Note: the PDK is modified. The flow below ran on ASAP7 with modified .lib files, in which the cells' delays, pin capacitances and power were randomly rescaled. The results are therefore not those of the original ASAP7. The other PDK files (.lef, .gds, wire RC) are unchanged.

File: config.mk
export PLATFORM = asap7
export DESIGN_NAME = nabp_multi_state_control
export DESIGN_NICKNAME = d
export VERILOG_FILES = /design/src/rtl/nabp_state_pkg.sv /design/src/rtl/nabp_bank_fsm.sv /design/src/rtl/nabp_multi_state_control.sv
export SDC_FILE = /design/constraint.sdc
export NUM_CORES = 1
export LEC_CHECK = 0
export BUFFER_PORTS_ARGS = -buffer_cell BUFx2_ASAP7_75t_R
export CAP_MARGIN = 10
export CORE_ASPECT_RATIO = 1.5
export CORE_MARGIN = 0.75
export CORE_UTILIZATION = 58
export CORNER = WC
export CTS_CLUSTER_SIZE = 8
export DETAILED_ROUTE_END_ITERATION = 6
export GPL_TIMING_DRIVEN = 1
export PLACE_DENSITY_LB_ADDON = 0.08
export SYNTH_ARGS = -nofsm -noshare
export SYNTH_HDL_FRONTEND = slang
export SYNTH_SLANG_ARGS = --single-unit
export TNS_END_PERCENT = 10
export WC_NLDM_LIB_FILES = /design/modified/asap7sc7p5t_AO_RVT_SS_nldm_211120.lib /design/modified/asap7sc7p5t_INVBUF_RVT_SS_nldm_220122.lib /design/modified/asap7sc7p5t_OA_RVT_SS_nldm_211120.lib /design/modified/asap7sc7p5t_SIMPLE_RVT_SS_nldm_211120.lib /design/modified/asap7sc7p5t_SEQ_RVT_SS_nldm_220123.lib
File: constraint.sdc
# times in ps, capacitances in fF
create_clock -name clk -period 580 [get_ports clk]
set_clock_uncertainty 10 [all_clocks]
set_input_delay 58 -clock clk [delete_from_list [all_inputs] [get_ports clk]]
set_output_delay 58 -clock clk [all_outputs]
set_load 0.5 [all_outputs]
File: src/rtl/nabp_state_pkg.sv
// Shared types and helpers for the NABP multi-bank state control.
// The bank state encoding is visible so checkers can bind to it directly.
package nabp_state_pkg;

    typedef enum logic [2:0] {
        IDLE       = 3'd0,
        SETUP      = 3'd1,
        FILL       = 3'd2,
        FILL_DONE  = 3'd3,
        SHIFT      = 3'd4,
        SHIFT_DONE = 3'd5
    } bank_state_e;

    localparam int kDefaultAngleLength = 9;

    // Width needed to index n items, never less than one bit.
    function automatic int ptr_width(input int n);
        return (n <= 2) ? 1 : $clog2(n);
    endfunction

endpackage

File: src/rtl/nabp_bank_fsm.sv
// Per-bank fill/shift sequencer. Moore outputs decoded from the state register,
// which is also exported for observation.
module nabp_bank_fsm
    import nabp_state_pkg::*;
(
    input  logic       clk,
    input  logic       reset_n,
    input  logic       issue,
    input  logic       shift_grant,
    input  logic       fill_done,
    input  logic       shift_done,
    output logic [2:0] state,
    output logic       fill_enable,
    output logic       shift_enable,
    output logic       shift_finished,
    output logic       idle
);

    bank_state_e state_q;
    bank_state_e state_d;

    always_ff @(posedge clk or negedge reset_n) begin
        if (!reset_n) begin
            state_q <= IDLE;
        end else begin
            state_q <= state_d;
        end
    end

    // Done strobes only matter in the state that waits for them.
    always_comb begin
        state_d = state_q;
        case (state_q)
            IDLE:       if (issue)       state_d = SETUP;
            SETUP:                       state_d = FILL;
            FILL:       if (fill_done)   state_d = FILL_DONE;
            FILL_DONE:  if (shift_grant) state_d = SHIFT;
            SHIFT:      if (shift_done)  state_d = SHIFT_DONE;
            SHIFT_DONE:                  state_d = IDLE;
            default:                     state_d = IDLE;
        endcase
    end

    always_comb begin
        fill_enable    = 1'b0;
        shift_enable   = 1'b0;
        shift_finished = 1'b0;
        idle           = 1'b0;
        case (state_q)
            IDLE:       idle           = 1'b1;
            FILL:       fill_enable    = 1'b1;
            SHIFT:      shift_enable   = 1'b1;
            SHIFT_DONE: shift_finished = 1'b1;
            default:    ;
        endcase
    end

    assign state = state_q;

endmodule

File: src/rtl/nabp_multi_state_control.sv
// Sequences kNumBanks shifter banks: issues angles round-robin, lets fills overlap,
// and serialises shifts in issue order behind the downstream ready.
module nabp_multi_state_control
    import nabp_state_pkg::*;
#(
    parameter int kNumBanks    = 2,
    parameter int kAngleLength = kDefaultAngleLength,
    parameter int kNumAngles   = 180,
    parameter int kAngleStart  = 0,
    parameter int kAngleStep   = 1
) (
    input  logic                              clk,
    input  logic                              reset_n,
    input  logic                              start,
    input  logic                              pe_ready,
    input  logic [kNumBanks-1:0]              sh_fill_done,
    input  logic [kNumBanks-1:0]              sh_shift_done,
    output logic [kNumBanks-1:0]              sh_fill_enable,
    output logic [kNumBanks-1:0]              sh_shift_enable,
    output logic [kNumBanks*kAngleLength-1:0] angle,
    output logic                              busy,
    output logic                              done,
    output logic [kNumBanks*3-1:0]            bank_state
);

    localparam int kPtrW = ptr_width(kNumBanks);
    localparam int kRemW = ptr_width(kNumAngles + 1);
    localparam logic [kAngleLength-1:0] kStartVal = kAngleLength'(kAngleStart);
    localparam logic [kAngleLength-1:0] kStepVal  = kAngleLength'(kAngleStep);

    logic [kAngleLength-1:0] next_angle;
    logic [kRemW-1:0]        remaining;
    logic [kPtrW-1:0]        issue_ptr;
    logic [kPtrW-1:0]        shift_ptr;
    logic [kAngleLength-1:0] angle_q [kNumBanks];

    logic [kNumBanks-1:0] issue_vec;
    logic [kNumBanks-1:0] grant_vec;
    logic [kNumBanks-1:0] bank_idle;
    logic [kNumBanks-1:0] bank_finished;
    logic                 issue_ok;
    logic                 issue_fire;
    logic                 all_idle;
    logic                 shift_step;

    function automatic logic [kPtrW-1:0] ptr_inc(input logic [kPtrW-1:0] p);
        return (p == kPtrW'(kNumBanks - 1)) ? '0 : p + kPtrW'(1);
    endfunction

    assign issue_ok   = busy && (remaining != '0);
    assign issue_fire = |issue_vec;
    assign all_idle   = &bank_idle;
    assign shift_step = |bank_finished;

    // Handshake: a bank leaves FILL_DONE only in a cycle where shift_ptr selects it
    // and pe_ready is high; sh_fill_done / sh_shift_done are sampled only in FILL / SHIFT.
    for (genvar b = 0; b < kNumBanks; b++) begin : g_bank
        logic [2:0] st;

        assign issue_vec[b] = issue_ok && (issue_ptr == kPtrW'(b)) && bank_idle[b];
        assign grant_vec[b] = pe_ready && (shift_ptr == kPtrW'(b));

        nabp_bank_fsm u_bank (
            .clk            (clk),
            .reset_n        (reset_n),
            .issue          (issue_vec[b]),
            .shift_grant    (grant_vec[b]),
            .fill_done      (sh_fill_done[b]),
            .shift_done     (sh_shift_done[b]),
            .state          (st),
            .fill_enable    (sh_fill_enable[b]),
            .shift_enable   (sh_shift_enable[b]),
            .shift_finished (bank_finished[b]),
            .idle           (bank_idle[b])
        );

        always_ff @(posedge clk or negedge reset_n) begin
            if (!reset_n) begin
                angle_q[b] <= '0;
            end else if (issue_vec[b]) begin
                angle_q[b] <= next_angle;
            end
        end

        assign angle[b*kAngleLength +: kAngleLength] = angle_q[b];
        assign bank_state[b*3 +: 3]                  = st;
    end

    // Completion needs every bank drained, so the last shift_done retires before done.
    always_ff @(posedge clk or negedge reset_n) begin
        if (!reset_n) begin
            busy       <= 1'b0;
            done       <= 1'b0;
            remaining  <= '0;
            next_angle <= kStartVal;
            issue_ptr  <= '0;
            shift_ptr  <= '0;
        end else begin
            done <= 1'b0;
            if (!busy) begin
                if (start) begin
                    busy       <= 1'b1;
                    remaining  <= kRemW'(kNumAngles);
                    next_angle <= kStartVal;
                    issue_ptr  <= '0;
                    shift_ptr  <= '0;
                end
            end else if ((remaining == '0) && all_idle) begin
                busy <= 1'b0;
                done <= 1'b1;
            end else begin
                if (issue_fire) begin
                    next_angle <= next_angle + kStepVal;
                    remaining  <= remaining - kRemW'(1);
                    issue_ptr  <= ptr_inc(issue_ptr);
                end
                if (shift_step) begin
                    shift_ptr <= ptr_inc(shift_ptr);
                end
            end
        end
    end

endmodule

File: asap7_excerpts/config.mk
# Excerpt of asap7/config.mk
# The design's config.mk overrides what is set with ?=.
export DONT_USE_CELLS          = *x1p*_ASAP7* *xp*_ASAP7*
export DONT_USE_CELLS          += SDF* ICG*
export IO_PLACER_H             ?= M4
export IO_PLACER_V             ?= M5
export PLACE_DENSITY ?= 0.60
export MIN_ROUTING_LAYER       ?= M2
export MIN_CLK_ROUTING_LAYER   ?= M4
export MAX_ROUTING_LAYER       ?= M7
File: asap7_excerpts/tech.lef
# Excerpt of asap7/lef/asap7_tech_1x_201209.lef
LAYER M2
  TYPE ROUTING ;
  DIRECTION HORIZONTAL ;
  WIDTH 0.018 ;
  PITCH 0.045 0.036 ;
END M2
LAYER M3
  TYPE ROUTING ;
  DIRECTION VERTICAL ;
  PITCH 0.036 ;
  WIDTH 0.018 ;
END M3
LAYER M4
  TYPE ROUTING ;
  DIRECTION HORIZONTAL ;
  PITCH 0.048 ;
  WIDTH 0.024 ;
END M4
LAYER M5
  TYPE ROUTING ;
  DIRECTION VERTICAL ;
  PITCH 0.048 ;
  WIDTH 0.024 ;
END M5
LAYER M6
  TYPE ROUTING ;
  DIRECTION HORIZONTAL ;
  PITCH 0.064 ;
  WIDTH 0.032 ;
END M6
LAYER M7
  TYPE ROUTING ;
  DIRECTION VERTICAL ;
  PITCH 0.064 ;
  WIDTH 0.032 ;
  TYPE ROUTING ;
  DIRECTION VERTICAL ;
END M7
# Excerpt of asap7/lef/asap7sc7p5t_28_R_1x_220121a.lef
SITE asap7sc7p5t
  CLASS CORE ;
  SIZE 0.054 BY 0.270 ;
END asap7sc7p5t
File: asap7_excerpts/setRC.tcl
# Excerpt of asap7/setRC.tcl
# kohm/um and fF/um, for estimates until the routed wires are extracted.
set_layer_rc -layer M2 -resistance 4.62311E-02 -capacitance 1.84542E-01
set_layer_rc -layer M3 -resistance 3.63251E-02 -capacitance 1.53955E-01
set_layer_rc -layer M4 -resistance 2.03083E-02 -capacitance 1.89434E-01
set_layer_rc -layer M5 -resistance 1.93005E-02 -capacitance 1.71593E-01
set_layer_rc -layer M6 -resistance 1.18619E-02 -capacitance 1.76146E-01
set_layer_rc -layer M7 -resistance 1.25311E-02 -capacitance 1.47030E-01
set_wire_rc -signal -resistance 3.23151E-02 -capacitance 1.73323E-01
set_wire_rc -clock -resistance 5.13971E-02 -capacitance 1.44549E-01
File: asap7_excerpts/modified/cells.lib
/* modified .lib: these are not the original PDK's values */
/* An excerpt, not the whole library; the values are the modified ones that the flow read. It holds,
   for a selection of cell families, the type with the most instances after synthesis of the first
   run. Some cells of the worst setup path after layout of the first run are included. Some of that
   path's arcs have their delay table, with only the index points near the path's slews and loads.
   The other tables are samples, cut to their first index points. All files have the units and
   conditions of the first. Other cells, attributes and tables are omitted. */
/* /design/modified/asap7sc7p5t_AO_RVT_SS_nldm_211120.lib (modified) */
library (asap7sc7p5t_AO_RVT_SS_nldm_211120) {
  delay_model : table_lookup;
  capacitive_load_unit (1,ff);
  leakage_power_unit : "1pW";
  time_unit : "1ps";
  voltage_unit : "1V";
  nom_voltage : 0.63;
  lu_table_template (delay_template_7x7_x1) {
    variable_1 : input_net_transition;
    variable_2 : total_output_net_capacitance;
  }
  cell (AO21x1_ASAP7_75t_R) {
    area : 0.08748;
    leakage_power () {
      value : 765.874;
    }
    pin (Y) {
      direction : output;
      function : "(A1 * A2) + (B)";
      max_capacitance : 46.08;
      timing () {
        related_pin : "A1";
        timing_sense : positive_unate;
        timing_type : combinational;
        cell_rise (delay_template_7x7_x1) {
          index_1 ("5, 10, 20");
          index_2 ("0.72, 1.44");
          values ( \
            "33.6066, 40.7579", \
            "35.3264, 42.4819", \
            "38.6526, 45.7614" \
          );
        }
      }
    }
    pin (A1) {
      direction : input;
      capacitance : 0.514506;
    }
    pin (A2) {
      direction : input;
      capacitance : 0.528252;
    }
    pin (B) {
      direction : input;
      capacitance : 0.529141;
    }
  }
}
/* /design/modified/asap7sc7p5t_INVBUF_RVT_SS_nldm_220122.lib (modified) */
library (asap7sc7p5t_INVBUF_RVT_SS_nldm_211120) {
  lu_table_template (delay_template_7x7_x1) {
    variable_1 : input_net_transition;
    variable_2 : total_output_net_capacitance;
  }
  power_lut_template (power_template_7x7_x1) {
    variable_1 : input_transition_time;
    variable_2 : total_output_net_capacitance;
  }
  cell (BUFx2_ASAP7_75t_R) {
    area : 0.0729;
    leakage_power () {
      value : 1301.27;
    }
    pin (Y) {
      direction : output;
      function : "A";
      max_capacitance : 92.16;
      timing () {
        related_pin : "A";
        timing_sense : positive_unate;
        timing_type : combinational;
        cell_rise (delay_template_7x7_x1) {
          index_1 ("5, 10");
          index_2 ("1.44, 2.88");
          values ( \
            "22.2105, 27.0314", \
            "23.9368, 28.7793" \
          );
        }
      }
    }
    pin (A) {
      direction : input;
      capacitance : 0.440655;
    }
  }
  cell (INVx1_ASAP7_75t_R) {
    area : 0.04374;
    leakage_power () {
      value : 473.796;
    }
    pin (Y) {
      direction : output;
      function : "!A";
      max_capacitance : 46.08;
      timing () {
        related_pin : "A";
        timing_sense : negative_unate;
        timing_type : combinational;
        cell_rise (delay_template_7x7_x1) {
          index_1 ("80, 160, 320");
          index_2 ("0.72, 1.44");
          values ( \
            "21.6512, 29.1612", \
            "28.3583, 38.7674", \
            "36.8723, 51.1948" \
          );
        }
      }
      internal_power () {
        related_pin : "A";
        rise_power (power_template_7x7_x1) {
          index_1 ("5, 10");
          index_2 ("0.72, 1.44");
          values ( \
            "0.11793, 0.119751", \
            "0.114559, 0.117154" \
          );
        }
      }
    }
    pin (A) {
      direction : input;
      capacitance : 0.71767;
    }
  }
}
/* /design/modified/asap7sc7p5t_OA_RVT_SS_nldm_211120.lib (modified) */
library (asap7sc7p5t_OA_RVT_SS_nldm_211120) {
  lu_table_template (delay_template_7x7_x1) {
    variable_1 : input_net_transition;
    variable_2 : total_output_net_capacitance;
  }
  power_lut_template (power_template_7x7_x1) {
    variable_1 : input_transition_time;
    variable_2 : total_output_net_capacitance;
  }
  cell (OA211x2_ASAP7_75t_R) {
    area : 0.11664;
    pin (Y) {
      direction : output;
      function : "(A1 * B * C) + (A2 * B * C)";
      max_capacitance : 92.16;
      timing () {
        related_pin : "A2";
        timing_sense : positive_unate;
        timing_type : combinational;
        cell_rise (delay_template_7x7_x1) {
          index_1 ("80, 160, 320");
          index_2 ("1.44, 2.88");
          values ( \
            "70.005, 77.9207", \
            "86.7793, 94.8628", \
            "109.204, 118.056" \
          );
        }
      }
    }
    pin (A1) {
      direction : input;
      capacitance : 0.493245;
    }
    pin (A2) {
      direction : input;
      capacitance : 0.524729;
    }
    pin (B) {
      direction : input;
      capacitance : 0.397787;
    }
    pin (C) {
      direction : input;
      capacitance : 0.40892;
    }
  }
  cell (OA21x2_ASAP7_75t_R) {
    area : 0.10206;
    leakage_power () {
      value : 1672.11;
    }
    pin (Y) {
      direction : output;
      function : "(A1 * B) + (A2 * B)";
      max_capacitance : 92.16;
      timing () {
        related_pin : "A2";
        timing_sense : positive_unate;
        timing_type : combinational;
        cell_rise (delay_template_7x7_x1) {
          index_1 ("40, 80");
          index_2 ("2.88, 5.76");
          values ( \
            "55.7584, 67.8428", \
            "67.6007, 79.9429" \
          );
        }
      }
      internal_power () {
        related_pin : "B";
        when : "(!A1 * A2)";
        rise_power (power_template_7x7_x1) {
          index_1 ("5, 10, 20");
          index_2 ("1.44, 2.88");
          values ( \
            "0.118382, 0.123583", \
            "0.116726, 0.121743", \
            "0.113929, 0.118472" \
          );
        }
      }
    }
    pin (A1) {
      direction : input;
      capacitance : 0.559175;
    }
    pin (A2) {
      direction : input;
      capacitance : 0.591787;
    }
    pin (B) {
      direction : input;
      capacitance : 0.579453;
    }
  }
}
/* /design/modified/asap7sc7p5t_SIMPLE_RVT_SS_nldm_211120.lib (modified) */
library (asap7sc7p5t_SIMPLE_RVT_SS_nldm_211120) {
  lu_table_template (delay_template_7x7_x1) {
    variable_1 : input_net_transition;
    variable_2 : total_output_net_capacitance;
  }
  cell (AND3x1_ASAP7_75t_R) {
    area : 0.08748;
    leakage_power () {
      value : 648.354;
    }
    pin (Y) {
      direction : output;
      function : "(A * B * C)";
      max_capacitance : 46.08;
    }
    pin (A) {
      direction : input;
      capacitance : 0.449908;
    }
    pin (B) {
      direction : input;
      capacitance : 0.419129;
    }
    pin (C) {
      direction : input;
      capacitance : 0.418481;
    }
  }
  cell (AND5x1_ASAP7_75t_R) {
    area : 0.11664;
    pin (Y) {
      direction : output;
      function : "(A * B * C * D * E)";
      max_capacitance : 368.64;
      timing () {
        related_pin : "D";
        timing_sense : positive_unate;
        timing_type : combinational;
        cell_rise (delay_template_7x7_x1) {
          index_1 ("20, 40, 80");
          index_2 ("5.76, 11.52");
          values ( \
            "112.267, 157.216", \
            "116.568, 161.525", \
            "123.972, 168.941" \
          );
        }
      }
    }
    pin (A) {
      direction : input;
      capacitance : 0.39444;
    }
    pin (B) {
      direction : input;
      capacitance : 0.355131;
    }
    pin (C) {
      direction : input;
      capacitance : 0.354045;
    }
    pin (D) {
      direction : input;
      capacitance : 0.353809;
    }
    pin (E) {
      direction : input;
      capacitance : 0.384985;
    }
  }
  cell (NAND2x1_ASAP7_75t_R) {
    area : 0.08748;
    leakage_power () {
      value : 458.955;
    }
    pin (Y) {
      direction : output;
      function : "(!A) + (!B)";
      max_capacitance : 46.08;
      timing () {
        related_pin : "A";
        timing_sense : negative_unate;
        timing_type : combinational;
        cell_rise (delay_template_7x7_x1) {
          index_1 ("5, 10, 20");
          index_2 ("0.72, 1.44, 2.88");
          values ( \
            "18.7193, 24.6549, 36.2761", \
            "20.7755, 26.7621, 38.4314", \
            "25.1995, 31.1498, 42.8196" \
          );
        }
      }
    }
    pin (A) {
      direction : input;
      capacitance : 1.10063;
    }
    pin (B) {
      direction : input;
      capacitance : 1.10009;
    }
  }
  cell (NOR2x1_ASAP7_75t_R) {
    area : 0.08748;
    leakage_power () {
      value : 486.911;
    }
    pin (Y) {
      direction : output;
      function : "(!A * !B)";
      max_capacitance : 46.08;
      timing () {
        related_pin : "A";
        timing_sense : negative_unate;
        timing_type : combinational;
        cell_rise (delay_template_7x7_x1) {
          index_1 ("5, 10");
          index_2 ("0.72, 1.44");
          values ( \
            "13.2475, 17.6651", \
            "14.798, 19.2483" \
          );
        }
      }
    }
    pin (A) {
      direction : input;
      capacitance : 1.10944;
    }
    pin (B) {
      direction : input;
      capacitance : 1.12767;
    }
  }
  cell (OR2x2_ASAP7_75t_R) {
    area : 0.08748;
    pin (Y) {
      direction : output;
      function : "(A) + (B)";
      max_capacitance : 92.16;
      timing () {
        related_pin : "A";
        timing_sense : positive_unate;
        timing_type : combinational;
        cell_rise (delay_template_7x7_x1) {
          index_1 ("40, 80");
          index_2 ("2.88, 5.76, 11.52");
          values ( \
            "51.7166, 63.0254, 84.7925", \
            "64.9457, 76.335, 98.12" \
          );
        }
      }
    }
    pin (A) {
      direction : input;
      capacitance : 0.56291;
    }
    pin (B) {
      direction : input;
      capacitance : 0.579317;
    }
  }
  cell (OR3x1_ASAP7_75t_R) {
    area : 0.08748;
    leakage_power () {
      value : 889.288;
    }
    pin (Y) {
      direction : output;
      function : "(A) + (B) + (C)";
      max_capacitance : 46.08;
    }
    pin (A) {
      direction : input;
      capacitance : 0.653523;
    }
    pin (B) {
      direction : input;
      capacitance : 0.607975;
    }
    pin (C) {
      direction : input;
      capacitance : 0.608595;
    }
  }
  cell (TIEHIx1_ASAP7_75t_R) {
    area : 0.04374;
    leakage_power () {
      value : 0.485264;
    }
    pin (H) {
      direction : output;
      function : "1";
    }
  }
  cell (XOR2x2_ASAP7_75t_R) {
    area : 0.16038;
    leakage_power () {
      value : 1678.68;
    }
    pin (Y) {
      direction : output;
      function : "(A * !B) + (!A * B)";
      max_capacitance : 92.16;
      timing () {
        related_pin : "A";
        timing_sense : positive_unate;
        timing_type : combinational;
        when : "!B";
        cell_rise (delay_template_7x7_x1) {
          index_1 ("5, 10");
          index_2 ("1.44, 2.88");
          values ( \
            "37.904, 44.91", \
            "39.5754, 46.5664" \
          );
        }
      }
    }
    pin (A) {
      direction : input;
      capacitance : 0.821837;
    }
    pin (B) {
      direction : input;
      capacitance : 0.874121;
    }
  }
}
/* /design/modified/asap7sc7p5t_SEQ_RVT_SS_nldm_220123.lib (modified) */
library (asap7sc7p5t_SEQ_RVT_SS_nldm_220123) {
  lu_table_template (delay_template_7x7) {
    variable_1 : input_net_transition;
    variable_2 : total_output_net_capacitance;
  }
  power_lut_template (passive_power_template_7x1) {
    variable_1 : input_transition_time;
  }
  cell (DFFASRHQNx1_ASAP7_75t_R) {
    area : 0.37908;
    leakage_power () {
      value : 1721.89;
    }
    pin (QN) {
      direction : output;
      function : "IQN";
      max_capacitance : 46.08;
      timing () {
        related_pin : "CLK";
        timing_sense : non_unate;
        timing_type : rising_edge;
        cell_fall (delay_template_7x7) {
          index_1 ("20, 40, 80");
          index_2 ("2.88, 5.76, 11.52");
          values ( \
            "142.263, 168.971, 211.458", \
            "151.251, 177.941, 220.474", \
            "165.62, 192.338, 234.876" \
          );
        }
      }
    }
    pin (CLK) {
      direction : input;
      capacitance : 0.394924;
      internal_power () {
        when : "(!D * !RESETN * !SETN * !QN)";
        rise_power (passive_power_template_7x1) {
          index_1 ("5, 10, 20");
          values ( \
            "0.275948, 0.273905, 0.270668" \
          );
        }
      }
    }
    pin (D) {
      direction : input;
      capacitance : 0.480308;
    }
    pin (RESETN) {
      direction : input;
      capacitance : 0.640663;
    }
    pin (SETN) {
      direction : input;
      capacitance : 0.934033;
    }
    ff (IQN,IQNN) {
      clear : "!SETN";
      clocked_on : "CLK";
      next_state : "!D";
      preset : "!RESETN";
    }
  }
}
The following results are with the modified .lib, not the original.
## The excerpt's cells in the synthesized netlist of the first run

Cells by type:

| cell type | number | total area (um2) |
|---|---|---|
| DFFASRHQNx1 | 45 | 17.059 |
| INVx1 | 44 | 1.925 |
| OA21x2 | 22 | 2.245 |
| OR3x1 | 20 | 1.750 |
| AO21x1 | 19 | 1.662 |
| BUFx2 | 18 | 1.312 |
| AND3x1 | 16 | 1.400 |
| NAND2x1 | 6 | 0.525 |
| NOR2x1 | 6 | 0.525 |
| OR2x2 | 6 | 0.525 |
| XOR2x2 | 5 | 0.802 |
| OA211x2 | 4 | 0.467 |
| AND5x1 | 3 | 0.350 |
| TIEHIx1 | 1 | 0.044 |
| types not in the excerpt (16) | 47 | 5.963 |
| total | 262 | 36.552 |

## Worst setup path after layout of the first run, arc by arc

With extracted wires. A load is pins plus wire; the timer also models wire resistance, so a delay can differ from the table's value at that load.

- Path type: flip-flop to flip-flop
- Launch clock arrival: 72.3 ps

Arcs:

| cell type | pins | transitions | input wire delay (ps) | slew at the input (ps) | fanout | output load (fF) | arc delay (ps) | arrival at the output (ps) |
|---|---|---|---|---|---|---|---|---|
| DFFASRHQNx1 | CLK->QN | rise->fall | 0.0 | 56.6 | 5 | 4.11 | 168.5 | 240.8 |
| INVx1 | A->Y | fall->rise | 0.2 | 96.2 | 1 | 0.42 | 19.6 | 260.6 |
| AND5x1 | D->Y | rise->rise | 0.0 | 24.3 | 3 | 2.16 | 85.0 | 345.6 |
| OA21x2 | A2->Y | rise->rise | 0.2 | 53.6 | 6 | 4.32 | 65.6 | 411.4 |
| OR2x2 | A->Y | rise->rise | 0.4 | 48.3 | 10 | 11.39 | 86.3 | 498.0 |
| OA211x2 | A2->Y | rise->rise | 1.0 | 105.3 | 1 | 0.55 | 70.4 | 569.4 |

- Arrival: 569.5 ps
- Required time: 606.0 ps
- Path slack: 36.6 ps

The following results are with the modified .lib, not the original.
==> impl_table.tex, run 1 <==
\begin{tabular}{lr}
\hline
Metric & Value \\
\hline
\multicolumn{2}{l}{\textbf{GRT}} \\
\quad Total global routing track utilization & around a tenth \\
\quad Number of global-route vias before repair & approximately 2400 \\
\quad Global-route wire length before repair & 1093 um \\
\quad Sum of overflow across all layers after global routing & 0 \\
\quad Pin count of the biggest net entering global routing & 46 \\
\multicolumn{2}{l}{\textbf{Power and ir drop}} \\
\quad Ratio of total power to cell area & about 9500 mW/mm\^{}2 \\
\quad Leakage power total & 238.2 nW \\
\quad Max rail drop VDD & 0.002100 V \\
\multicolumn{2}{l}{\textbf{Finish}} \\
\quad Signed area change from the synthesized netlist to the final layout & 18.55\% \\
\quad Number of nets in the final layout & between 300 and 400 \\
\quad Diodes inserted & 0 \\
\quad Final cell count without fillers & between 400 and 500 \\
\quad Ratio of cells with drive above 1 in the final layout & about a third \\
\multicolumn{2}{l}{\textbf{Drt}} \\
\quad Via density & between 6 and 7 \\
\quad Routed M3 length & between 300 and 400 um \\
\quad Count of unresolved DRC violations after routing & 0 \\
\quad Total number of vias & about 2600 \\
\quad Detailed Route Iter0 Violations & 58 \\
\quad Routed length per placed instance & around 1.6 um \\
\quad Number of antenna-violating nets in the routed design & 0 \\
\quad M2 wire length & between 200 and 250 um \\
\quad Wire length after detailed routing & between 600 and 700 um \\
\quad Pre-Repair DR Iteration Count & 4 \\
\quad Routed M4 length & between 40 and 50 um \\
\multicolumn{2}{l}{\textbf{STA}} \\
\quad Final hold violations & 0 \\
\quad Unrepaired setup endpoints after global routing & no \\
\quad Fin Setup TNS & 0 ps \\
\quad Relative max-transition margin & roughly 22\% \\
\quad Number of slew-limit violations in the final report & 0 \\
\quad Final setup violation count & 0 \\
\quad Min Clock Period, post-route & $\sim$540 ps \\
\quad Transition at the pin with the smallest max-transition slack & roughly 250 ps \\
\quad Period utilization & around 94\% \\
\quad Maximum achievable frequency & 1840 MHz \\
\multicolumn{2}{l}{\textbf{Setup path}} \\
\quad Type of element capturing the critical path & register \\
\quad R2R Setup Slk & around 37 ps \\
\quad Standard cell with the maximum stage delay on the critical path & DFFASRHQNx1\_ASAP7\_75t\_R \\
\quad Class of the most critical setup path & reg2reg \\
\quad Sequence of cells on the critical path & INVx1 > AND5x1 > OA21x2 > OR2x2 > OA211x2 \\
\quad Crit Path Max Fanout & 10 \\
\quad Maximum single-stage delay on the critical path & between 150 and 200 ps \\
\quad R2R cell count & 5 \\
\quad Arrival time at the worst endpoint & approximately 570 ps \\
\quad Data required time at the worst endpoint & a little over 600 ps \\
\quad Crit Reg-Reg Endpoint & remaining[4] \\
\quad Setup crit start kind & register \\
\quad Launching point of the worst reg2reg path & issue\_ptr \\
\multicolumn{2}{l}{\textbf{Floorplan}} \\
\quad Area of the placeable core & slightly above 60 um\^{}2 \\
\quad Die Ht & approximately 11 um \\
\quad I/O pin count & 38 \\
\quad Die Footprint & approximately 90 um\^{}2 \\
\quad Die width & $\sim$8.0 um \\
\quad Initial Util & 60.19\% \\
\quad Number of rows in the core area & 35 \\
\multicolumn{2}{l}{\textbf{Worst hold path}} \\
\quad HP Class & in2async \\
\multicolumn{2}{l}{\textbf{CTS}} \\
\quad Sinks on the clock net & 45 \\
\quad CTS H-tree depth & 2 \\
\quad Number of resized instances in the post-cts repair step & 0 \\
\quad CTS buffer count & 5 \\
\quad Register clock-pin slew on the reported worst setup and hold paths & 57 ps \\
\quad Clock Latency Late Sink & between 70 and 80 ps \\
\quad Library cell used as clock root buffer & BUFx2\_ASAP7\_75t\_R \\
\quad TritonCTS clock tree & done \\
\quad Number of buffers on the longest clock path & 2 \\
\multicolumn{2}{l}{\textbf{Yosys}} \\
\quad Most instantiated library cell after synthesis & DFFASRHQNx1\_ASAP7\_75t\_R \\
\quad Dominant cells by area after synthesis & DFFASRHQNx1\_ASAP7\_75t\_R 47\%, OA21x2\_ASAP7\_75t\_R 6.1\%, INVx1\_ASAP7\_75t\_R 5.3\%, OR3x1\_ASAP7\_75t\_R 4.8\%, AO21x1\_ASAP7\_75t\_R 4.5\% \\
\quad Combined area of all synthesized cells & about 37 um\^{}2 \\
\quad Proportion of netlist area held by the largest area contributor & a little under half \\
\quad Synth Area per Inst & roughly 0.14 um\^{}2 \\
\quad Synthesis warning total & 1 \\
\quad Netlist cell types & 30 \\
\quad Cell taking the most area after synthesis & DFFASRHQNx1\_ASAP7\_75t\_R \\
\quad Mapped Cells & about 260 \\
\quad Fraction of synthesis flops using an asynchronous set or reset pin & 100.0\% \\
\quad Total of flip-flops plus latches after synthesis & 45 \\
\quad Leading register cell type out of synthesis & DFFASRHQNx1\_ASAP7\_75t\_R \\
\quad Seq/Total Area, Yosys & 46.67\% \\
\quad Top cell types by occurrence after synthesis & 45 x DFFASRHQNx1\_ASAP7\_75t\_R, 44 x INVx1\_ASAP7\_75t\_R, 22 x OA21x2\_ASAP7\_75t\_R \\
\multicolumn{2}{l}{\textbf{Placed design}} \\
\quad Input/output buffers & 37 \\
\quad Weighted congestion at the end of routability-driven global placement & between 0.5 and 0.6 \\
\quad Number of cells in the design after placement & about 400 \\
\quad Post-DP HPWL & 503.8 um \\
\multicolumn{2}{l}{\textbf{Job}} \\
\quad MaxCap Viol Count & 0 \\
\multicolumn{2}{l}{\textbf{Run status}} \\
\quad Status & completed \\
\hline
\end{tabular}
[metrics by stage]
step / util, % / hold WS (ps) / setup slack [ps] / total power [mW] / instance area [um^2]
final: 71.36 / 13.16 / 36.57 / 0.4108 / 43.33
after global routing: 71.36 / 17.61 / 24.00 / 0.4260 / 43.33
after CTS: 71.36 / 16.40 / 40.85 / 0.4114 / 43.33
after detailed placement: 70.11 / 87.61 / 45.95 / 0.3812 / 42.57
after global placement: 70.11 / 84.67 / 55.36 / 0.3793 / 42.57
after floorplan: - / 11.28 / 104.5 / 0.3472 / 38.48
[worst max path at each step]
stage	to	slack, ps	start	depth (start not counted)
after global placement	remaining[4]	55	remaining[2]	5
after CTS	remaining[4]	41	issue_ptr	5
final	remaining[4]	37	issue_ptr	5
after floorplan	next_angle[7]	104	issue_ptr	5
after detailed placement	remaining[4]	46	remaining[2]	5
after global routing	remaining[4]	24	remaining[2]	5
[layout make-up]
cell class / instances / area [um^2]
multi-input cells: 149 / 15.48
inverters: 44 / 1.925
clock inverters: 2 / 0.1312
fillers: 330 / 17.39
tie cells: 45 / 1.968
clock buffers: 6 / 0.4811
well taps: 70 / 2.041
flip-flops and latches: 45 / 17.06
repair buffers: 55 / 4.243
[routing by layer]
layer,up-vias,share of wire [%],track usage [%]
M3,141,57,22.21
M5,0,3.2,2.958
M1,989,-,-
M6,0,0,0
M7,-,0,0
M2,1406,33,18.68
M4,27,6.6,1.848
[worst max-delay path, delay by kind of cell (launching register included)]
kind                   cells  cell delay, ps
flip-flops                 1             168
AND/OR/NAND/NOR            2             171
AO/OA/AOI/OAI              2             136
buffers and inverters      1              20
[placed cells by master (no fill, tap or decap), types with 8 or more instances in the layout]
cell type	count
AND2x2_ASAP7_75t_R	8
AND3x1_ASAP7_75t_R	16
AO21x1_ASAP7_75t_R	19
BUFx2_ASAP7_75t_R	44
BUFx3_ASAP7_75t_R	16
DFFASRHQNx1_ASAP7_75t_R	45
INVx1_ASAP7_75t_R	44
OA21x2_ASAP7_75t_R	22
OAI21x1_ASAP7_75t_R	9
OR3x1_ASAP7_75t_R	20
TIEHIx1_ASAP7_75t_R	45
[logic make-up after synthesis]
logic type | synth area share, %
simple gates | 20.70
buf+inv | 10.85
other cells | 0.1197
compound gates | 19.47
xor+xnor | 2.194
flops | 46.67
[what timing repair did]
action | 4_1_cts | 5_1_grt
endpoints found under the hold margin | 25 | 0
hold buffers | 2 | 0
setup buffers | 0 | 0
[registers in the layout, summed over array words and instances (netlist names)]
name	cells
angle	18
next_angle	9
remaining	8
g_bank.u_bank.state	6
busy	1
done	1
issue_ptr	1
shift_ptr	1
[power by group]
part | internal, mW | total (mW) | switching, mW
registers | 0.143 | 0.160 | 0.0174
clock network | 0.0101 | 0.0319 | 0.0219
logic | 0.114 | 0.219 | 0.104
total | 0.267 | 0.411 | 0.144
(Power assumes the default switching activity.)
==> inputs of run 2 (changes only) <==
--- a/config.mk
+++ b/config.mk
@@ -6,7 +6,7 @@
 export NUM_CORES = 1
 export LEC_CHECK = 0
 export BUFFER_PORTS_ARGS = -buffer_cell BUFx2_ASAP7_75t_R
-export CAP_MARGIN = 10
+export CAP_MARGIN = 20
 export CORE_ASPECT_RATIO = 1.5
 export CORE_MARGIN = 0.75
 export CORE_UTILIZATION = 58
==> constraint.sdc (replaced) <==
# times in ps, capacitances in fF
create_clock -name clk -period 580 [get_ports clk]
set_clock_uncertainty 10 [all_clocks]
set_input_delay 29 -clock clk [delete_from_list [all_inputs] [get_ports clk]]
set_output_delay 29 -clock clk [all_outputs]
set_load 0.5 [all_outputs]
The following results are with the modified .lib, not the original.
==> impl_table.tex, run 2 (synthesis results as in run 1) <==
\begin{tabular}{lr}
\hline
Metric & Value \\
\hline
\multicolumn{2}{l}{\textbf{Run status}} \\
\quad Status & completed \\
\multicolumn{2}{l}{\textbf{Power and ir drop}} \\
\quad Leakage power total & 240.2 nW (+0.82\%) \\
\quad Post-layout total power & 0.4107 mW (about the same) \\
\quad Max rail drop VDD & 0.002102 V (about the same) \\
\quad Ratio of total power to cell area & 9431 mW/mm\^{}2 (-0.53\%) \\
\multicolumn{2}{l}{\textbf{Drt}} \\
\quad Number of antenna-violating nets in the routed design & 0 (unchanged) \\
\quad Total number of vias & 2570 (+0.27\%) \\
\quad Pre-Repair DR Iteration Count & 4 (unchanged) \\
\quad Routed length per placed instance & 1.585 um (-0.42\%) \\
\quad Detailed Route Iter0 Violations & 58 (unchanged) \\
\quad Via density & 6.134 (-0.44\%) \\
\quad Wire length after detailed routing & 664 um (+0.30\%) \\
\quad Count of unresolved DRC violations after routing & 0 (unchanged) \\
\multicolumn{2}{l}{\textbf{Setup path}} \\
\quad Cell depth of the worst setup path & 5 (unchanged) \\
\quad Standard cell with the maximum stage delay on the critical path & DFFASRHQNx1\_ASAP7\_75t\_R \\
\quad Data required time at the worst endpoint & 606 ps (about the same) \\
\quad Destination of the critical timing path & remaining[4] \\
\quad Arrival time at the worst endpoint & 567 ps (-2 ps) \\
\quad Maximum single-stage delay on the critical path & 167 ps (about the same) \\
\quad Class of the most critical setup path & reg2reg \\
\quad Cell class contributing the biggest share of worst-path delay & simple AND/OR/NAND/NOR gates \\
\quad Crit Reg-Reg Endpoint & remaining[4] \\
\quad R2R Setup Slk & 38 ps (+2 ps) \\
\quad R2R cell count & 5 (unchanged) \\
\quad Setup crit start kind & register \\
\quad Launching point of the worst reg2reg path & issue\_ptr \\
\quad Start point of the critical path & issue\_ptr \\
\quad Crit Path Max Fanout & 10 (unchanged) \\
\quad Type of element capturing the critical path & register \\
\quad Buffer and inverter count on the worst path & 1 (unchanged) \\
\quad Sequence of cells on the critical path & INVx1 > AND5x1 > OA21x2 > OR2x2 > OA211x2 \\
\multicolumn{2}{l}{\textbf{Floorplan}} \\
\quad Die Ht & 11.22 um (unchanged) \\
\quad Die Footprint & 89.56 um\^{}2 (unchanged) \\
\quad Area of the placeable core & 60.73 um\^{}2 (unchanged) \\
\quad Number of rows in the core area & 35 (unchanged) \\
\quad Die width & 7.981 um (unchanged) \\
\quad Initial Util & 60.19\% (unchanged) \\
\quad I/O pin count & 38 (unchanged) \\
\multicolumn{2}{l}{\textbf{Finish}} \\
\quad Final design instance area without fill & 43.55 um\^{}2 (+0.50\%) \\
\quad Largest register FFs & 18 (unchanged) \\
\quad Final cell count without fillers & 419 (+0.72\%) \\
\quad Diodes inserted & 0 (unchanged) \\
\quad Most common cell after layout, fill and taps aside & BUFx2\_ASAP7\_75t\_R \\
\quad Leading cell types in the layout, fill and taps excluded & 47 x BUFx2\_ASAP7\_75t\_R, 45 x DFFASRHQNx1\_ASAP7\_75t\_R, 45 x TIEHIx1\_ASAP7\_75t\_R \\
\quad Signed area change from the synthesized netlist to the final layout & 19.15\% \\
\quad Number of nets in the final layout & 356 (+0.85\%) \\
\quad Ratio of cells with drive above 1 in the final layout & 33.81\% (+0.57 points) \\
\multicolumn{2}{l}{\textbf{CTS}} \\
\quad CTS H-tree depth & 2 (unchanged) \\
\quad Register clock-pin slew on the reported worst setup and hold paths & 55 ps (about the same) \\
\quad Library cell used as clock root buffer & BUFx2\_ASAP7\_75t\_R \\
\quad Number of buffers on the longest clock path & 2 (unchanged) \\
\quad CTS buffer count & 5 (unchanged) \\
\quad TritonCTS clock tree & done \\
\quad Sinks on the clock net & 45 (unchanged) \\
\quad Clock Latency Late Sink & 72 ps (about the same) \\
\multicolumn{2}{l}{\textbf{STA}} \\
\quad Final setup violation count & 0 (unchanged) \\
\quad Number of slew-limit violations in the final report & 0 (unchanged) \\
\quad Period utilization & 93.39\% (-0.30 points) \\
\quad Transition at the pin with the smallest max-transition slack & 251.2 ps (+0.8336 ps) \\
\quad Fin Setup TNS & 0 ps (unchanged) \\
\quad Maximum achievable frequency & 1846 MHz (+0.33\%) \\
\quad Final hold violations & 0 (unchanged) \\
\quad Relative max-transition margin & 21.49\% (-0.26 points) \\
\quad Unrepaired setup endpoints after global routing & no \\
\quad Min Clock Period, post-route & 541.7 ps (-1.767 ps) \\
\multicolumn{2}{l}{\textbf{GRT}} \\
\quad Sum of overflow across all layers after global routing & 0 (unchanged) \\
\quad Total global routing track utilization & 9.528\% (+0.065 points) \\
\quad Pin count of the biggest net entering global routing & 46 (unchanged) \\
\quad Global-route wire length before repair & 1102 um (+0.82\%) \\
\quad Number of global-route vias before repair & 2457 (+0.86\%) \\
\multicolumn{2}{l}{\textbf{Placed design}} \\
\quad Weighted congestion at the end of routability-driven global placement & 0.5585 (unchanged) \\
\quad Number of cells in the design after placement & 406 (unchanged) \\
\quad Cell area after placement & 42.57 um\^{}2 (unchanged) \\
\quad Input/output buffers & 37 (unchanged) \\
\quad Post-DP HPWL & 503.8 um (unchanged) \\
\multicolumn{2}{l}{\textbf{Worst hold path}} \\
\quad HP Class & in2reg \\
\multicolumn{2}{l}{\textbf{Job}} \\
\quad MaxCap Viol Count & 0 (unchanged) \\
\hline
\end{tabular}
-- run 2: worst min-delay path by stage --
stage,from,endpoint,cells after the start
CTS,sh_shift_done[1],g_bank[1].u_bank.state[0],3
floorplan,reset_n,angle[0],0
finish,sh_shift_done[1],g_bank[1].u_bank.state[0],3
global placement,start,busy,3
global route,sh_shift_done[1],g_bank[1].u_bank.state[0],3
detailed placement,start,busy,3
-- run 2: report_power, final --
group	internal, mW	total, mW	switching, mW
combinational	0.114	0.219	0.104
clock	0.0101	0.0317	0.0216
sequential	0.143	0.160	0.0174
-- run 2: area by class of cell --
cell class | instances | area, um^2
sequential | 45 | 17.06
clock buffer | 6 | 0.4811
inverter | 44 | 1.925
timing repair buffer | 58 | 4.461
fill | 329 | 17.18
tie | 45 | 1.968
clock inverter | 2 | 0.1312
multi-input combinational | 149 | 15.48
tap | 70 | 2.041
-- run 2: what timing repair did --
item,4_1_cts,5_1_grt
setup buffers,0,0
resized for setup,0,0
endpoints found under the hold margin,47,0
hold buffers,5,0
-- run 2: metal layers --
layer | GRT usage (%) | routed length (um) | vias up
M1 | - | - | 995
M2 | 18.68 | 225 | 1405
M3 | 22.46 | 375 | 143
M4 | 1.893 | 41 | 27
M5 | 2.958 | 21 | 0
M6 | 0 | 0 | 0
M7 | 0 | 0 | -
-- run 2: tightest hold or removal path: stages --
cell and delay (ps):
BUFx2_ASAP7_75t_R 21, AND4x1_ASAP7_75t_R 29, OR3x1_ASAP7_75t_R 50
-- run 2: through the flow --
step / utilization, % / hold WS [ps] / setup slack (ps)
CTS: 71.72 / 4.547 / 40.85
global placement: 70.11 / 55.67 / 55.36
global route: 71.72 / 0.2486 / 24.00
floorplan: - / -17.72 / 104.5
finish: 71.72 / 7.016 / 38.34
detailed placement: 70.11 / 58.61 / 45.95
==> inputs of run 3 (changes only) <==
--- a/config.mk
+++ b/config.mk
@@ -7,9 +7,11 @@
 export LEC_CHECK = 0
 export BUFFER_PORTS_ARGS = -buffer_cell BUFx2_ASAP7_75t_R
 export CAP_MARGIN = 20
+export CELL_PAD_IN_SITES_DETAIL_PLACEMENT = 1
+export CELL_PAD_IN_SITES_GLOBAL_PLACEMENT = 2
 export CORE_ASPECT_RATIO = 1.5
 export CORE_MARGIN = 0.75
-export CORE_UTILIZATION = 58
+export CORE_UTILIZATION = 39
 export CORNER = WC
 export CTS_CLUSTER_SIZE = 8
 export DETAILED_ROUTE_END_ITERATION = 6
==> constraint.sdc (replaced) <==
# times in ps, capacitances in fF
create_clock -name clk -period 595 [get_ports clk]
set_clock_uncertainty 10 [all_clocks]
set_input_delay 29.75 -clock clk [delete_from_list [all_inputs] [get_ports clk]]
set_output_delay 29.75 -clock clk [all_outputs]
set_load 0.5 [all_outputs]
The following results are with the modified .lib, not the original.
==> impl_table.tex, run 3 (synthesis results as in run 1) <==
\begin{tabular}{lr}
\hline
Metric & Value \\
\hline
\multicolumn{2}{l}{\textbf{Setup path}} \\
\quad Class of the most critical setup path & reg2reg \\
\quad Standard cell with the maximum stage delay on the critical path & DFFASRHQNx1\_ASAP7\_75t\_R \\
\quad R2R cell count & 5 (unchanged) \\
\quad Launching point of the worst reg2reg path & remaining[2] \\
\quad Data required time at the worst endpoint & 626 ps (+20 ps) \\
\quad Type of element capturing the critical path & register \\
\quad Arrival time at the worst endpoint & 583 ps (+16 ps) \\
\quad Cell depth of the worst setup path & 5 (unchanged) \\
\quad Destination of the critical timing path & remaining[4] \\
\quad Cell class contributing the biggest share of worst-path delay & simple AND/OR/NAND/NOR gates \\
\quad Setup crit start kind & register \\
\quad Buffer and inverter count on the worst path & 0 (-1) \\
\quad Start point of the critical path & remaining[2] \\
\quad Sequence of cells on the critical path & AND4x1 > NAND2x2 > OA21x2 > OR2x2 > OA211x2 \\
\quad Maximum single-stage delay on the critical path & 151 ps (-16 ps) \\
\quad Crit Path Max Fanout & 10 (unchanged) \\
\quad Crit Reg-Reg Endpoint & remaining[4] \\
\quad R2R Setup Slk & 43 ps (+4 ps) \\
\multicolumn{2}{l}{\textbf{Power and ir drop}} \\
\quad Ratio of total power to cell area & 9197 mW/mm\^{}2 (-2.5\%) \\
\quad Part of the power in combinational logic & 52.2\% (-1.0 points) \\
\quad Post-layout total power & 0.4060 mW (-1.1\%) \\
\quad Proportion of total power due to net switching & 34.57\% (-0.34 points) \\
\quad Flop pwr share & 38.8\% (-0.2 points) \\
\quad Switching component of the power & 0.1404 mW (-2.1\%) \\
\quad Cell internal power dissipation & 0.2654 mW (-0.62\%) \\
\quad Proportion of power drawn by the clock network & 9.0\% (+1.3 points) \\
\quad Max rail drop VDD & 0.002427 V (+15\%) \\
\quad Leakage power total & 242.2 nW (+0.87\%) \\
\multicolumn{2}{l}{\textbf{GRT}} \\
\quad Global-route track usage on M3 & 18.50\% (-4.0 points) \\
\quad Sum of overflow across all layers after global routing & 0 (unchanged) \\
\quad M4 track utilization from global routing & 2.074\% (+0.18 points) \\
\quad Global-route wire length before repair & 1238 um (+12\%) \\
\quad Most used routing layer & M3 \\
\quad M2 Resource Use GR & 15.14\% (-3.5 points) \\
\quad Total global routing track utilization & 7.910\% (-1.6 points) \\
\quad Pin count of the biggest net entering global routing & 30 (-35\%) \\
\quad Number of global-route vias before repair & 2518 (+2.5\%) \\
\multicolumn{2}{l}{\textbf{CTS}} \\
\quad Buffer count from post-CTS setup fixing & 0 (unchanged) \\
\quad Number of resized instances in the post-cts repair step & 0 (unchanged) \\
\quad TritonCTS clock tree & done \\
\quad Sinks on the clock net & 45 (unchanged) \\
\quad CTS H-tree depth & 2 (unchanged) \\
\quad CTS buffer count & 5 (unchanged) \\
\quad Library cell used as clock root buffer & BUFx4\_ASAP7\_75t\_R \\
\quad Clock Latency Late Sink & 73 ps (about the same) \\
\quad Number of buffers on the longest clock path & 2 (unchanged) \\
\quad Register clock-pin slew on the reported worst setup and hold paths & 34 ps (-21 ps) \\
\multicolumn{2}{l}{\textbf{Drt}} \\
\quad Wire length after detailed routing & 773 um (+16\%) \\
\quad Number of antenna-violating nets in the routed design & 0 (unchanged) \\
\quad Detailed Route Iter0 Violations & 28 (-52\%) \\
\quad Count of unresolved DRC violations after routing & 0 (unchanged) \\
\quad Total number of vias & 2620 (+1.9\%) \\
\quad Routed length per placed instance & 1.777 um (+12\%) \\
\quad Pre-Repair DR Iteration Count & 4 (unchanged) \\
\quad Via density & 6.023 (-1.8\%) \\
\multicolumn{2}{l}{\textbf{Finish}} \\
\quad Number of nets in the final layout & 356 (unchanged) \\
\quad Largest register FFs & 18 (unchanged) \\
\quad Diodes inserted & 0 (unchanged) \\
\quad Leading cell types in the layout, fill and taps excluded & 45 x DFFASRHQNx1\_ASAP7\_75t\_R, 45 x TIEHIx1\_ASAP7\_75t\_R, 44 x INVx1\_ASAP7\_75t\_R, 44 x BUFx2\_ASAP7\_75t\_R, 22 x OA21x2\_ASAP7\_75t\_R \\
\quad Ratio of cells with drive above 1 in the final layout & 33.81\% (unchanged) \\
\quad Final design instance area without fill & 44.15 um\^{}2 (+1.4\%) \\
\quad Signed area change from the synthesized netlist to the final layout & 20.78\% \\
\quad Core utilization of the finished layout & 48.23\% (-23 points) \\
\multicolumn{2}{l}{\textbf{Floorplan}} \\
\quad Number of rows in the core area & 43 (+23\%) \\
\quad I/O pin count & 38 (unchanged) \\
\quad Die width & 9.404 um (+18\%) \\
\quad Area of the placeable core & 91.53 um\^{}2 (+51\%) \\
\quad Die Ht & 13.36 um (+19\%) \\
\quad Initial Util & 39.93\% (-20 points) \\
\quad Die Footprint & 125.6 um\^{}2 (+40\%) \\
\multicolumn{2}{l}{\textbf{STA}} \\
\quad Number of slew-limit violations in the final report & 0 (unchanged) \\
\quad Maximum achievable frequency & 1811 MHz (-1.9\%) \\
\quad Worst Hold Slack & 5.873 ps (-1.143 ps) \\
\quad Final hold violations & 0 (unchanged) \\
\quad Period utilization & 92.82\% (-0.57 points) \\
\quad Unrepaired setup endpoints after global routing & no \\
\quad Fin Setup TNS & 0 ps (unchanged) \\
\quad Relative max-transition margin & 43.12\% (+22 points) \\
\quad Final setup violation count & 0 (unchanged) \\
\quad Min Clock Period, post-route & 552.3 ps (+10.61 ps) \\
\quad Transition at the pin with the smallest max-transition slack & 182.0 ps (-69.21 ps) \\
\multicolumn{2}{l}{\textbf{Placed design}} \\
\quad Input/output buffers & 37 (unchanged) \\
\quad Weighted congestion at the end of routability-driven global placement & 0.5326 (-4.6\%) \\
\quad Cell area after placement & 42.95 um\^{}2 (+0.89\%) \\
\quad Post-DP HPWL & 559.3 um (+11\%) \\
\multicolumn{2}{l}{\textbf{Worst hold path}} \\
\quad Worst Min Path Start & pe\_ready \\
\quad HP Class & in2reg \\
\multicolumn{2}{l}{\textbf{Job}} \\
\quad MaxCap Viol Count & 0 (unchanged) \\
\multicolumn{2}{l}{\textbf{Run status}} \\
\quad Status & completed \\
\hline
\end{tabular}
-- run 3: changes by cell type in the layout (fill, tap and decap cells not counted), sizes merged --
cell	previous run	this run
INV	46	45
BUF	64	65
-- run 3: repair_timing --
action	4_1_cts	5_1_grt
setup endpoints to repair	0	0
hold buffers	6	0
hold endpoints to repair	46	0
-- run 3: power groups by stage --
| stage | logic, mW | clock network [mW] | registers [mW] |
|---|---|---|---|
| global route | 0.224 | 0.0395 | 0.159 |
| floorplan | 0.180 | 0 | 0.159 |
| detailed placement | 0.213 | 0 | 0.160 |
| finish | 0.212 | 0.0366 | 0.158 |
| CTS | 0.214 | 0.0379 | 0.158 |
| global placement | 0.212 | 0 | 0.160 |
-- run 3: final cells by class --
type	instances	area, um^2
fill	654	47.39
sequential	45	17.06
multi-input combinational	149	15.48
timing repair buffer	58	4.447
tap	86	2.508
tie	45	1.968
inverter	44	1.925
clock buffer	7	0.6998
clock inverter	1	0.05832
-- run 3: worst min-delay path by stage --
stage                                     end  slack [ps]  depth (start not counted)
floorplan                            angle[0]         -17                          0
global placement                         busy          58                          3
detailed placement                       busy          58                          3
CTS                 g_bank[0].u_bank.state[2]           4                          3
global route        g_bank[0].u_bank.state[2]           4                          3
finish              g_bank[0].u_bank.state[2]           6                          3
-- run 3: tightest hold or removal path, delay by kind of cell --
kind	cells	cell delay (ps)
buf+inv	1	24
simple gates	2	68
-- run 3: stage by stage --
step | worst slack (ps) | instances
6_report | 42.72 | 435
5_1_grt | 24.77 | 435
4_1_cts | 43.21 | 435
3_5_place_dp | 42.42 | 421
3_3_place_gp | 51.40 | 421
2_1_floorplan | 119.5 | 306
-- run 3: routing by layer --
layer / up-vias / routed length [um]
M6: 0 / 0
M4: 26 / 34
M7: - / 0
M1: 995 / -
M2: 1497 / 279
M5: 0 / 19
M3: 102 / 439
